File: config.mk
export PLATFORM = ihp-sg13g2
export DESIGN_NAME = chk_table
export DESIGN_NICKNAME = d
export VERILOG_FILES = /design/src/rtl/chk_table.sv
export SDC_FILE = /design/constraint.sdc
export NUM_CORES = 1
export LEC_CHECK = 0
export ABC_AREA = 1
export CAP_MARGIN = 20
export CORE_ASPECT_RATIO = 1.4
export CORE_MARGIN = 20
export CORE_UTILIZATION = 63
export CTS_CLUSTER_SIZE = 5
export DETAILED_ROUTE_END_ITERATION = 8
export DONT_BUFFER_PORTS = 1
export GPL_TIMING_DRIVEN = 0
export HOLD_SLACK_MARGIN = 0.08
export PLACE_DENSITY = 0.83
export SETUP_SLACK_MARGIN = 0.3
export SLEW_MARGIN = 20
export SYNTH_ARGS = -nofsm -noshare
export SYNTH_HDL_FRONTEND = slang
export SYNTH_SLANG_ARGS = --single-unit
File: constraint.sdc
create_clock -name CLK -period 0.85 [get_ports CLK]
set_input_delay 0.1275 -clock CLK [delete_from_list [all_inputs] [get_ports CLK]]
set_output_delay 0.1275 -clock CLK [all_outputs]
set_load 0.01 [all_outputs]
File: src/rtl/chk_table.sv
// Expected-writeback table: one synchronous write port, one asynchronous read port.
module chk_table #(
  parameter int XLEN = 32,
  parameter int NCHK = 8,
  localparam int IW  = $clog2(NCHK)
) (
  input  logic            CLK,
  input  logic            we,
  input  logic [IW-1:0]   widx,
  input  logic [4:0]      wrd,
  input  logic [XLEN-1:0] wdata,
  input  logic [IW-1:0]   ridx,
  output logic [4:0]      rrd,
  output logic [XLEN-1:0] rdata
);

  logic [4:0]      rd_mem   [NCHK];
  logic [XLEN-1:0] data_mem [NCHK];

  // Contents are deliberately not reset; the table is loaded before each run.
  always_ff @(posedge CLK) begin
    if (we) begin
      rd_mem[widx]   <= wrd;
      data_mem[widx] <= wdata;
    end
  end

  assign rrd   = rd_mem[ridx];
  assign rdata = data_mem[ridx];

endmodule

==> results of run 1 <==
[logic make-up after synthesis]
logic type	count (synthesis)
and+or+nand+nor	939
buffers and inverters	346
AOI/OAI and AO/OA	333
DFF	296
other	1
[repair_timing]
item / CTS
hold buffers: 37
endpoints found under the setup margin: 318
pin swaps: 108
setup buffers: 95
hold endpoints to repair: 296
resized for setup: 502
[per-stage QoR]
stage	TNS [ns]	hold WS [ns]	util, %	cells	setup slack [ns]
floorplan	0	0.264	-	2210	0.111
global placement	-4.99	0.274	72.6	2210	-0.201
detailed placement	-180.30	0.279	74.6	2330	-0.910
CTS	-8.24	-0.0246	92.8	2545	-0.284
==> results.py, run 1 <==
metrics = {
    "die": {
        "pin_count": 82,
        "fp.dieH_um": 289,
        "start_util_pct": 64.2,
        "rows": 65,
        "die_w_um": 218,
    },
    "outcome": {
        "error": "[ERROR DPL-0038] Utilization greater than 100%, impossible to legalize",
        "status": "aborted with a tool error",
        "stop_stage": "global routing (5_1_grt)",
    },
    "timing": {
        "worst-ep-kind": "output port",
        "grt-worst-endpoint": "rdata[19]",
    },
    "yosys": {
        "synth_comb_area_leader": "simple AND/OR/NAND/NOR gates",
        "synthesis.area_um2": 28000,
        "yosys.area_share.simple_pct": 25.7,
        "syn_inst": 1915,
        "synth_ff_type": "dfrbpq_1",
        "ys_top_cells_by_area": "dfrbpq_1 (52%), nand2_1 (17%), o21ai_1 (8.4%), buf_8 (4.6%), inv_1 (4.3%)",
        "synth.area.mux_share_pct": 0,
        "yosysMostFrequentCell": "nand2_1",
        "synth_compound_area_share_pct": 10.8,
        "seq_area_frac_synth_pct": 51.8,
        "avgSynthCellArea_um2": 14.6,
        "synth-xor-area-share_pct": 0,
        "synth_commonest_cells": "nand2_1 (668), dfrbpq_1 (296), o21ai_1 (259)",
        "yosysTopAreaCellShare_pct": 51.8,
        "ys_seq_elements": 296,
        "synth_top_area_cell": "dfrbpq_1",
        "yosysUniqueCellTypes": 20,
        "synth_warnings": 1,
    },
    "cts": {
        "cts_root_buf": "buf_8",
        "h-tree-depth": 4,
        "cts_sinks": 296,
        "cts_buffers": 77,
        "ctsLongestPathBuffers": 3,
    },
    "placed_design": {
        "port_buffers": 0,
        "place.gp.congestion": 0.495,
        "place_area_um2": 32600,
        "dp_hpwl_mm": 51.8,
    },
    "grt": {
        "grt_max_degree": 17,
    },
}
==> run 2: changes to the inputs <==
==> config.mk (replaced) <==
export PLATFORM = ihp-sg13g2
export DESIGN_NAME = chk_table
export DESIGN_NICKNAME = d
export VERILOG_FILES = /design/src/rtl/chk_table.sv
export SDC_FILE = /design/constraint.sdc
export NUM_CORES = 1
export LEC_CHECK = 0
export ABC_AREA = 1
export CAP_MARGIN = 20
export CORE_MARGIN = 20
export CORE_UTILIZATION = 40
export DETAILED_ROUTE_END_ITERATION = 8
export DONT_BUFFER_PORTS = 1
export GPL_TIMING_DRIVEN = 0
export PLACE_DENSITY_LB_ADDON = 0.15
export SLEW_MARGIN = 20
export SYNTH_ARGS = -nofsm -noshare
export SYNTH_HDL_FRONTEND = slang
export SYNTH_SLANG_ARGS = --single-unit
==> run 2 against run 1 <==
Effect of this change:
- the flow now finishes, with violations (negative setup slack)
- area after synthesis is the same
- synthesized cell count is the same
==> results.py, run 2 <==
metrics = {
    "cts": {
        "h-tree-depth": 3,
        "cts_sinks": 296,
        "cts_buffers": 46,
        "postCtsHoldBufs": 0,
        "clk_latency_ns": 0.32,
        "ctsLongestPathBuffers": 3,
        "cts_tree": "done",
        "clkTransAtPathRegs_ns": 0.03,
        "cts_root_buf": "buf_8",
    },
    "die": {
        "pin_count": 82,
        "start_util_pct": 40.7,
        "rows": 69,
        "core_area_um2": 68900,
        "tap_cells": 0,
        "die_area_um2": 92800,
        "die_w_um": 305,
        "fp.dieH_um": 305,
    },
    "routing": {
        "drtPass1Iterations": 4,
        "antenna_left": 0,
        "vias_per_cell": 5.37,
        "drt_iter0_markers": 653,
        "vias": 13200,
        "post_drt_wl_per_cell_um": 28.2,
        "totalWireLength_mm": 69.1,
        "drcViolationCount": 0,
    },
    "worst_setup_path": {
        "critPathBufInv": 6,
        "worstSetupStartpointType": "primary input",
        "reg2reg_slack_ns": 0.28,
        "crit_type": "in2out",
        "crit_fanout": 8,
        "rr_startpoint": "data_mem[6][6]",
        "max_stage_delay_ns": 0.13,
        "cp.arrival_ns": 0.88,
        "critPathLaunch": "ridx[2]",
        "critPathCaptureType": "output port",
        "cpMaxStageDelayCell": "nand3_1",
        "path_common_cell": "buf_16",
        "worstPathCellList": "buf_16 > inv_8 > buf_16 > buf_16 > buf_16 > buf_16 > nand2_2 > nand3_1 > nand2_1 > nand2_2 > nand2_2",
        "cp.required_ns": 0.72,
        "critPathTopFamily": "buffers and inverters",
    },
    "yosys": {
        "synth_comb_area_leader": "simple AND/OR/NAND/NOR gates",
        "synth_warnings": 1,
        "ys_top_cells_by_area": "dfrbpq_1 (52%), nand2_1 (17%), o21ai_1 (8.4%), buf_8 (4.6%), inv_1 (4.3%)",
        "synth_compound_area_share_pct": 10.8,
        "seq_area_frac_synth_pct": 51.8,
        "yosysTopAreaCellShare_pct": 51.8,
        "synth_ff_type": "dfrbpq_1",
        "yosysUniqueCellTypes": 20,
        "ys_seq_elements": 296,
        "yosys.area_share.simple_pct": 25.7,
        "synth.area.mux_share_pct": 0,
        "synthesis.area_um2": 28000,
        "syn_inst": 1915,
        "avgSynthCellArea_um2": 14.6,
        "synth-xor-area-share_pct": 0,
        "synth_top_area_cell": "dfrbpq_1",
        "synth_commonest_cells": "nand2_1 (668), dfrbpq_1 (296), o21ai_1 (259)",
        "yosysMostFrequentCell": "nand2_1",
    },
    "power_and_ir_drop": {
        "p_leak_uw": 2.28,
        "power_density_nw_per_um2": 1120,
        "peakVddDrop_mv": 31.1,
        "fin_total_pwr_uw": 40200,
    },
    "timing": {
        "worst_slew_pin_slew_ns": 0.303,
        "rsz0062_at_grt": "yes",
        "setup_slack_ns": -0.156,
        "slew_headroom_pct": 87.9,
        "fin_tns_setup_ns": -4.49,
        "finalCriticalPeriod_ns": 1.01,
        "period_share_pct": 118,
        "setup_violations": 37,
        "finClkSkew_ns": 0,
        "hold_violations": 0,
        "drv_slew": 0,
        "fmax_mhz": 994,
        "drv_fanout": 0,
    },
    "cells_and_area": {
        "final_cell_mix": "nand2_1 (484), tiehi (296), o21ai_1 (259), dfrbpq_1 (244), inv_1 (194)",
        "drive_gt1_share_pct": 24.1,
        "final_nets": 2495,
        "syn_to_final_growth_pct": 28.5,
        "top_register": "data_mem",
        "multi_input_area_um2": 11100,
        "nFillCells": 4021,
        "largestRegisters": "data_mem x256, rd_mem x40",
        "layout_commonest_cell": "nand2_1",
        "largest_register_ffs": 256,
        "regArea_um2": 14600,
        "diodes": 0,
    },
    "worst_hold_path": {
        "min_from": "wdata[28]",
        "hp-class": "in2reg",
    },
    "grt": {
        "grt_pass1_vias": 13500,
        "antenna_found_initial": 0,
        "grt_pass1_wl_mm": 102,
        "grt_max_degree": 9,
        "grt-ovfl-total": 0,
        "grt_util_all_layers_pct": 9.64,
    },
    "outcome": {
        "violations": "negative setup slack",
        "status": "complete, but fails checks",
    },
    "placed_design": {
        "port_buffers": 0,
        "dp_hpwl_mm": 53.6,
        "place.gp.congestion": 0.484,
    },
    "run": {
        "maxCapViolations": 0,
    },
}
[run 2: cells by family after synthesis]
family	Yosys count
buffers and inverters	346
other	1
DFF	296
and+or+nand+nor	939
AOI/OAI and AO/OA	333
[run 2: final cells by class]
cell class                      count  area share [%]
Buffer                            120            6.70
Clock buffer                       49            5.63
Inverter                          226            3.62
Multi-Input combinational cell   1272            30.8
Sequential cell                   296            40.5
Tie cell                          296            5.97
Timing Repair Buffer              192            6.74
[run 2: metrics by stage]
step | setup WS [ns] | util [%] | cell area, µm² | instances | hold slack [ns]
final | -0.156 | 52.3 | 36000 | 2451 | 0.0549
after floorplan | 0.0704 | - | 30200 | 2210 | 0.265
after global routing | -0.236 | 52.3 | 36000 | 2451 | 0.0286
after global placement | -0.274 | 43.8 | 30200 | 2210 | 0.274
after detailed placement | -0.839 | 45.1 | 31000 | 2330 | 0.278
after CTS | -0.173 | 50.9 | 35000 | 2420 | 0.0278
[run 2: power by group]
group          switching, µW  internal (µW)
Clock                   4230           7590
Combinational           2970           2380
Sequential               811          22200
[run 2: worst paths after layout]
check	end	depth (start not counted)
hold / removal	data_mem[7][28]	2
setup / recovery	rrd[0]	11
setup reg to reg	data_mem[6][6]	4
hold reg to reg	data_mem[5][13]	2
[run 2: routing by layer]
layer,vias to the layer above,track usage (%),wire (µm)
Metal4,0,0.105,1480
Metal1,6924,-,-
Metal2,6025,23.3,36800
Metal3,210,15.9,30900
Metal5,-,0,0
[run 2: repair_timing]
action / CTS / global route
gates resized for setup: 326 / 213
pin swaps: 111 / 127
setup buffers: 41 / 31
hold endpoints to repair: 0 / 0
endpoints found under the setup margin: 276 / 186
(Power assumes the default switching activity.)
==> run 3: changes to the inputs <==
--- a/config.mk
+++ b/config.mk
@@ -6,13 +6,15 @@
 export NUM_CORES = 1
 export LEC_CHECK = 0
 export ABC_AREA = 1
+export BUFFER_PORTS_ARGS = -buffer_cell sg13g2_buf_2
 export CAP_MARGIN = 20
 export CORE_MARGIN = 20
 export CORE_UTILIZATION = 40
+export CTS_CLUSTER_SIZE = 8
 export DETAILED_ROUTE_END_ITERATION = 8
-export DONT_BUFFER_PORTS = 1
 export GPL_TIMING_DRIVEN = 0
 export PLACE_DENSITY_LB_ADDON = 0.15
+export REMOVE_ABC_BUFFERS = 1
 export SLEW_MARGIN = 20
 export SYNTH_ARGS = -nofsm -noshare
 export SYNTH_HDL_FRONTEND = slang
==> run 3 against run 2 <==
Effect of this change:
- cell area shrank 3.6%
- combinational power shrank 9.7%
- the run still ends with negative setup slack unresolved
- largest cell class unchanged
- sequential share of layout area grew 1.3 points
- global-route usage shrank 1.2 points
==> results.py, run 3 (same netlist as run 2, synthesis figures left out) <==
metrics = {
    "timing": {
        "fin_tns_setup_ns": -8.57,
        "setup_violations": 37,
        "worst_slew_pin_slew_ns": 0.314,
        "hold_violations": 0,
        "drv_slew": 0,
        "finClkSkew_ns": 0,
        "period_share_pct": 132,
        "setup_slack_ns": -0.272,
        "fmax_mhz": 892,
        "rsz0062_at_grt": "yes",
        "drv_fanout": 0,
        "slew_headroom_pct": 87.5,
        "finalCriticalPeriod_ns": 1.12,
    },
    "placed_design": {
        "port_buffers": 81,
        "place_area_um2": 30200,
        "place.gp.congestion": 0.481,
        "dp_hpwl_mm": 44.1,
    },
    "grt": {
        "grt.metal4_usage_pct": 0.00458,
        "grt_util_all_layers_pct": 8.42,
        "grt_use_metal3_pct": 13.9,
        "grt_pass1_vias": 12800,
        "grt_busiest_layer": "Metal2",
        "grt_pass1_wl_mm": 91.0,
        "metal2_usage_pct": 20.5,
        "antenna_found_initial": 0,
        "grt_max_degree": 9,
        "grt-ovfl-total": 0,
    },
    "power_and_ir_drop": {
        "peakVddDrop_mv": 95.5,
        "p_leak_uw": 2.33,
        "power_density_nw_per_um2": 1140,
    },
    "routing": {
        "vias_per_cell": 5.28,
        "drtPass1Iterations": 4,
        "totalWireLength_mm": 60.4,
        "antenna_left": 0,
        "drt_iter0_markers": 491,
        "vias": 12800,
        "post_drt_wl_per_cell_um": 24.9,
        "drcViolationCount": 0,
    },
    "cts": {
        "clk_latency_ns": 0.31,
        "ctsLongestPathBuffers": 3,
        "postCtsHoldBufs": 0,
        "cts_tree": "done",
        "cts_buffers": 46,
        "clkTransAtPathRegs_ns": 0.03,
        "cts_root_buf": "buf_8",
        "cts_sinks": 296,
        "h-tree-depth": 3,
    },
    "run": {
        "maxCapViolations": 0,
    },
    "worst_setup_path": {
        "worstSetupStartpointType": "primary input",
        "cpMaxStageDelayCell": "buf_2",
        "critPathBufInv": 9,
        "rr_startpoint": "data_mem[3][30]",
        "worstPathCellList": "buf_16 > buf_16 > buf_16 > buf_16 > inv_16 > buf_16 > buf_16 > buf_16 > nand2_1 > nand3_1 > nand2_1 > nand2_2 > nand2_2 > buf_2",
        "max_stage_delay_ns": 0.09,
        "reg2reg_slack_ns": 0.36,
        "worstReg2RegEnd": "data_mem[3][30]",
        "critPathCaptureType": "output port",
        "critPathTopFamily": "buffers and inverters",
        "crit_type": "in2out",
        "cp.required_ns": 0.72,
        "cp.arrival_ns": 0.99,
        "crit_fanout": 8,
        "critPathLaunch": "ridx[2]",
        "reg2regPathDepth": 3,
        "path_common_cell": "buf_16",
    },
    "worst_hold_path": {
        "min_path_cells": 3,
        "hp-class": "in2reg",
        "min_from": "wdata[29]",
        "hold_end": "data_mem[7][29]",
    },
    "cells_and_area": {
        "largestRegisters": "data_mem x256, rd_mem x40",
        "syn_to_final_growth_pct": 23.8,
        "final_cell_mix": "nand2_1 (610), dfrbpq_1 (296), tiehi (296), o21ai_1 (259), inv_1 (222)",
        "diodes": 0,
        "design_area_um2": 34700,
        "final_util_pct": 50.4,
        "largest_register_ffs": 256,
        "nFillCells": 4134,
        "top_register": "data_mem",
        "drive_gt1_share_pct": 15.3,
        "final_nets": 2469,
        "layout_commonest_cell": "nand2_1",
    },
    "die": {
        "tap_cells": 0,
        "die_w_um": 305,
        "rows": 69,
        "core_area_um2": 68900,
        "fp.dieH_um": 305,
        "start_util_pct": 40.7,
        "die_area_um2": 92800,
        "pin_count": 82,
    },
    "outcome": {
        "violations": "negative setup slack",
        "status": "complete, but fails checks",
    },
}
==> run 3: cell types whose count changed in the layout (fill, tap and decap cells not counted), sizes merged <==
cell,change
buf,-26
==> run 3: final cells by class <==
class,count,area [µm²],share of cell area [%]
clock buffers,49,2030,5.84
flip-flops and latches,296,14500,41.8
repair buffers,286,4280,12.3
multi-input cells,1272,10400,30.1
tie cells,296,2150,6.19
inverters,226,1290,3.72
==> run 3: report_power, final <==
part           switching [µW]  internal (µW)  total, µW
logic                    2590           2230       4830
registers                 758          22100      22900
clock network            4210           7590      11800
total                    7560          31900      39500
==> run 3: worst max path at each step <==
stage,cells past startpoint,end
after floorplan,3,data_mem[7][0]
after global placement,8,rdata[13]
after detailed placement,15,rdata[29]
after CTS,14,rdata[3]
after global routing,14,rdata[28]
final,14,rdata[29]
==> run 3: stage by stage <==
step | power [µW] | std cells | worst slack (ns) | hold WS, ns
final | 39500 | 2425 | -0.272 | 0.116
after global routing | 41000 | 2425 | -0.362 | 0.103
after CTS | 39400 | 2418 | -0.300 | 0.0840
after detailed placement | 27200 | 2359 | -1.39 | 0.279
after global placement | 26900 | 2171 | -3.59 | 0.276
after floorplan | 25700 | 2090 | -0.398 | 0.266
==> run 3: timing repair <==
action                                  4_1_cts  5_1_grt
pin swaps                                    32       19
setup buffers                                16        7
endpoints found under the setup margin      235      187
resized for setup                           321       99
==> run 3: worst register-to-register path, delay by kind of cell, from the launching register on <==
| family | cells | stage delay [ns] |
|---|---|---|
| buf+inv | 1 | 0.08 |
| compound gates | 1 | 0.04 |
| flops | 1 | 0.19 |
| simple gates | 1 | 0.05 |
==> run 3: metal layers <==
layer	share of wire, %	wire, µm
Metal2	54	32300
Metal3	45	26900
Metal4	1.8	1100
Metal5	0.050	30
==> run 4: changes to the inputs <==
==> constraint.sdc (replaced) <==
create_clock -name CLK -period 0.85 [get_ports CLK]
set_input_delay 0.17 -clock CLK [delete_from_list [all_inputs] [get_ports CLK]]
set_output_delay 0.17 -clock CLK [all_outputs]
set_load 0.01 [all_outputs]
==> run 4 against run 3 <==
Effect of this change:
- the run still ends with negative setup slack unresolved
- non-clock buffer count is 5 higher
- combinational power is 2% higher
- critical path type unchanged
- largest power group unchanged
- setup slack worse by 0.084 ns
- sequential power hardly changed
- sequential cell count stayed put
- first-iteration DRC count is 4.3% lower
- critical path depth is 1 lower
- cell area is 1.1% higher
==> results.py, run 4 (same netlist as run 2, synthesis figures left out) <==
metrics = {
    "outcome": {
        "status": "complete, but fails checks",
        "violations": "negative setup slack",
    },
    "die": {
        "die_w_um": 305,
        "core_area_um2": 68900,
        "fp.dieH_um": 305,
        "tap_cells": 0,
        "start_util_pct": 40.7,
        "rows": 69,
        "pin_count": 82,
        "die_area_um2": 92800,
    },
    "routing": {
        "antenna_left": 0,
        "drcViolationCount": 0,
        "vias_per_cell": 5.28,
        "drtPass1Iterations": 5,
        "vias": 12800,
        "post_drt_wl_per_cell_um": 24.9,
        "totalWireLength_mm": 60.5,
        "drt_iter0_markers": 470,
    },
    "cells_and_area": {
        "drive_gt1_share_pct": 16.0,
        "largest_register_ffs": 256,
        "diodes": 0,
        "largestRegisters": "data_mem x256, rd_mem x40",
        "final_util_pct": 50.9,
        "nFillCells": 4112,
        "final_nets": 2474,
        "top_register": "data_mem",
        "design_area_um2": 35100,
        "final_cell_mix": "nand2_1 (601), dfrbpq_1 (296), tiehi (296), o21ai_1 (259), inv_1 (222)",
        "layout_commonest_cell": "nand2_1",
        "syn_to_final_growth_pct": 25.2,
    },
    "placed_design": {
        "place_area_um2": 30200,
        "place.gp.congestion": 0.481,
        "dp_hpwl_mm": 44.1,
        "port_buffers": 81,
    },
    "worst_setup_path": {
        "cp.required_ns": 0.68,
        "worstSetupStartpointType": "primary input",
        "crit_type": "in2out",
        "worstPathCellList": "buf_16 > buf_16 > buf_16 > buf_16 > inv_16 > buf_16 > buf_8 > nand2b_1 > nand2_1 > nand2_1 > nand2_1 > nand2_2 > buf_8",
        "critPathCaptureType": "output port",
        "path_common_cell": "buf_16",
        "cp.arrival_ns": 1.04,
        "cpMaxStageDelayCell": "buf_8",
        "crit_fanout": 8,
        "max_stage_delay_ns": 0.10,
    },
    "power_and_ir_drop": {
        "peakVddDrop_mv": 95.7,
        "fin_total_pwr_uw": 39600,
        "power_density_nw_per_um2": 1130,
        "p_leak_uw": 2.32,
    },
    "grt": {
        "grt_pass1_wl_mm": 91.2,
        "grt_pass1_vias": 12800,
        "grt-ovfl-total": 0,
        "antenna_found_initial": 0,
        "grt_max_degree": 9,
        "grt_util_all_layers_pct": 8.44,
    },
    "timing": {
        "drv_slew": 0,
        "fmax_mhz": 830,
        "finClkSkew_ns": 0,
        "rsz0062_at_grt": "yes",
        "setup_violations": 37,
        "hold_violations": 0,
        "worst_slew_pin_slew_ns": 0.322,
        "drv_fanout": 0,
        "period_share_pct": 142,
        "slew_headroom_pct": 87.2,
        "finalCriticalPeriod_ns": 1.21,
        "setup_slack_ns": -0.355,
    },
    "cts": {
        "cts_buffers": 46,
        "ctsLongestPathBuffers": 3,
        "cts_root_buf": "buf_8",
        "clkTransAtPathRegs_ns": 0.03,
        "cts_tree": "done",
        "cts_sinks": 296,
        "h-tree-depth": 3,
        "clk_latency_ns": 0.31,
    },
    "worst_hold_path": {
        "hp-class": "in2reg",
    },
    "run": {
        "maxCapViolations": 0,
    },
}
run 4: cell types whose count changed in the layout (fill, tap and decap cells not counted), sizes merged:
cell | previous run | this run
buf | 335 | 340
run 4: worst paths after layout:
| check | start | end | slack (ns) | depth (start not counted) |
|---|---|---|---|---|
| max reg2reg | rd_mem[0][0] | rd_mem[0][0] | 0.35 | 2 |
| min reg2reg | data_mem[0][7] | data_mem[0][7] | 0.28 | 2 |
| min | wdata[29] | data_mem[7][29] | 0.16 | 3 |
| max | ridx[2] | rdata[13] | -0.36 | 13 |
run 4: final cells by class:
| class | instances | area (µm²) | area share (%) |
|---|---|---|---|
| Inverter | 226 | 1290 | 3.68 |
| Multi-Input combinational cell | 1272 | 10500 | 29.9 |
| Clock buffer | 49 | 2030 | 5.78 |
| Timing Repair Buffer | 291 | 4620 | 13.2 |
| Sequential cell | 296 | 14500 | 41.4 |
| Tie cell | 296 | 2150 | 6.13 |
run 4: worst max-delay path, delay by kind of cell:
kind / cells / cell delay (ns)
buf+inv: 8 / 0.55
simple gates: 5 / 0.29
run 4: through the flow:
stage / setup TNS (ns) / worst slack (ns) / cells / hold slack, ns
2_1_floorplan: -116.54 / -0.440 / 2090 / 0.266
3_5_place_dp: -186.96 / -1.47 / 2359 / 0.279
3_3_place_gp: -443.51 / -3.68 / 2171 / 0.276
6_report: -11.67 / -0.355 / 2430 / 0.163
4_1_cts: -12.75 / -0.382 / 2423 / 0.126
5_1_grt: -14.71 / -0.446 / 2430 / 0.145
run 4: layer usage:
metal	part of all wire [%]	up-vias	wire, µm	GRT usage (%)
Metal5	0.050	-	30	0
Metal1	-	6894	-	-
Metal4	2.4	2	1470	0.0275
Metal2	53	5736	32100	20.5
Metal3	44	189	26900	13.8
run 4: what timing repair did:
action | 4_1_cts | 5_1_grt
gates resized for setup | 357 | 107
hold buffers | 0 | 0
pin swaps | 35 | 20
endpoints found under the setup margin | 263 | 205
cloned | 0 | 0
endpoints found under the hold margin | 0 | 0
setup buffers | 21 | 8
run 4: power breakdown:
group	switching (µW)	internal [µW]
combinational	2620	2290
clock	4220	7590
sequential	757	22100
total	7600	32000
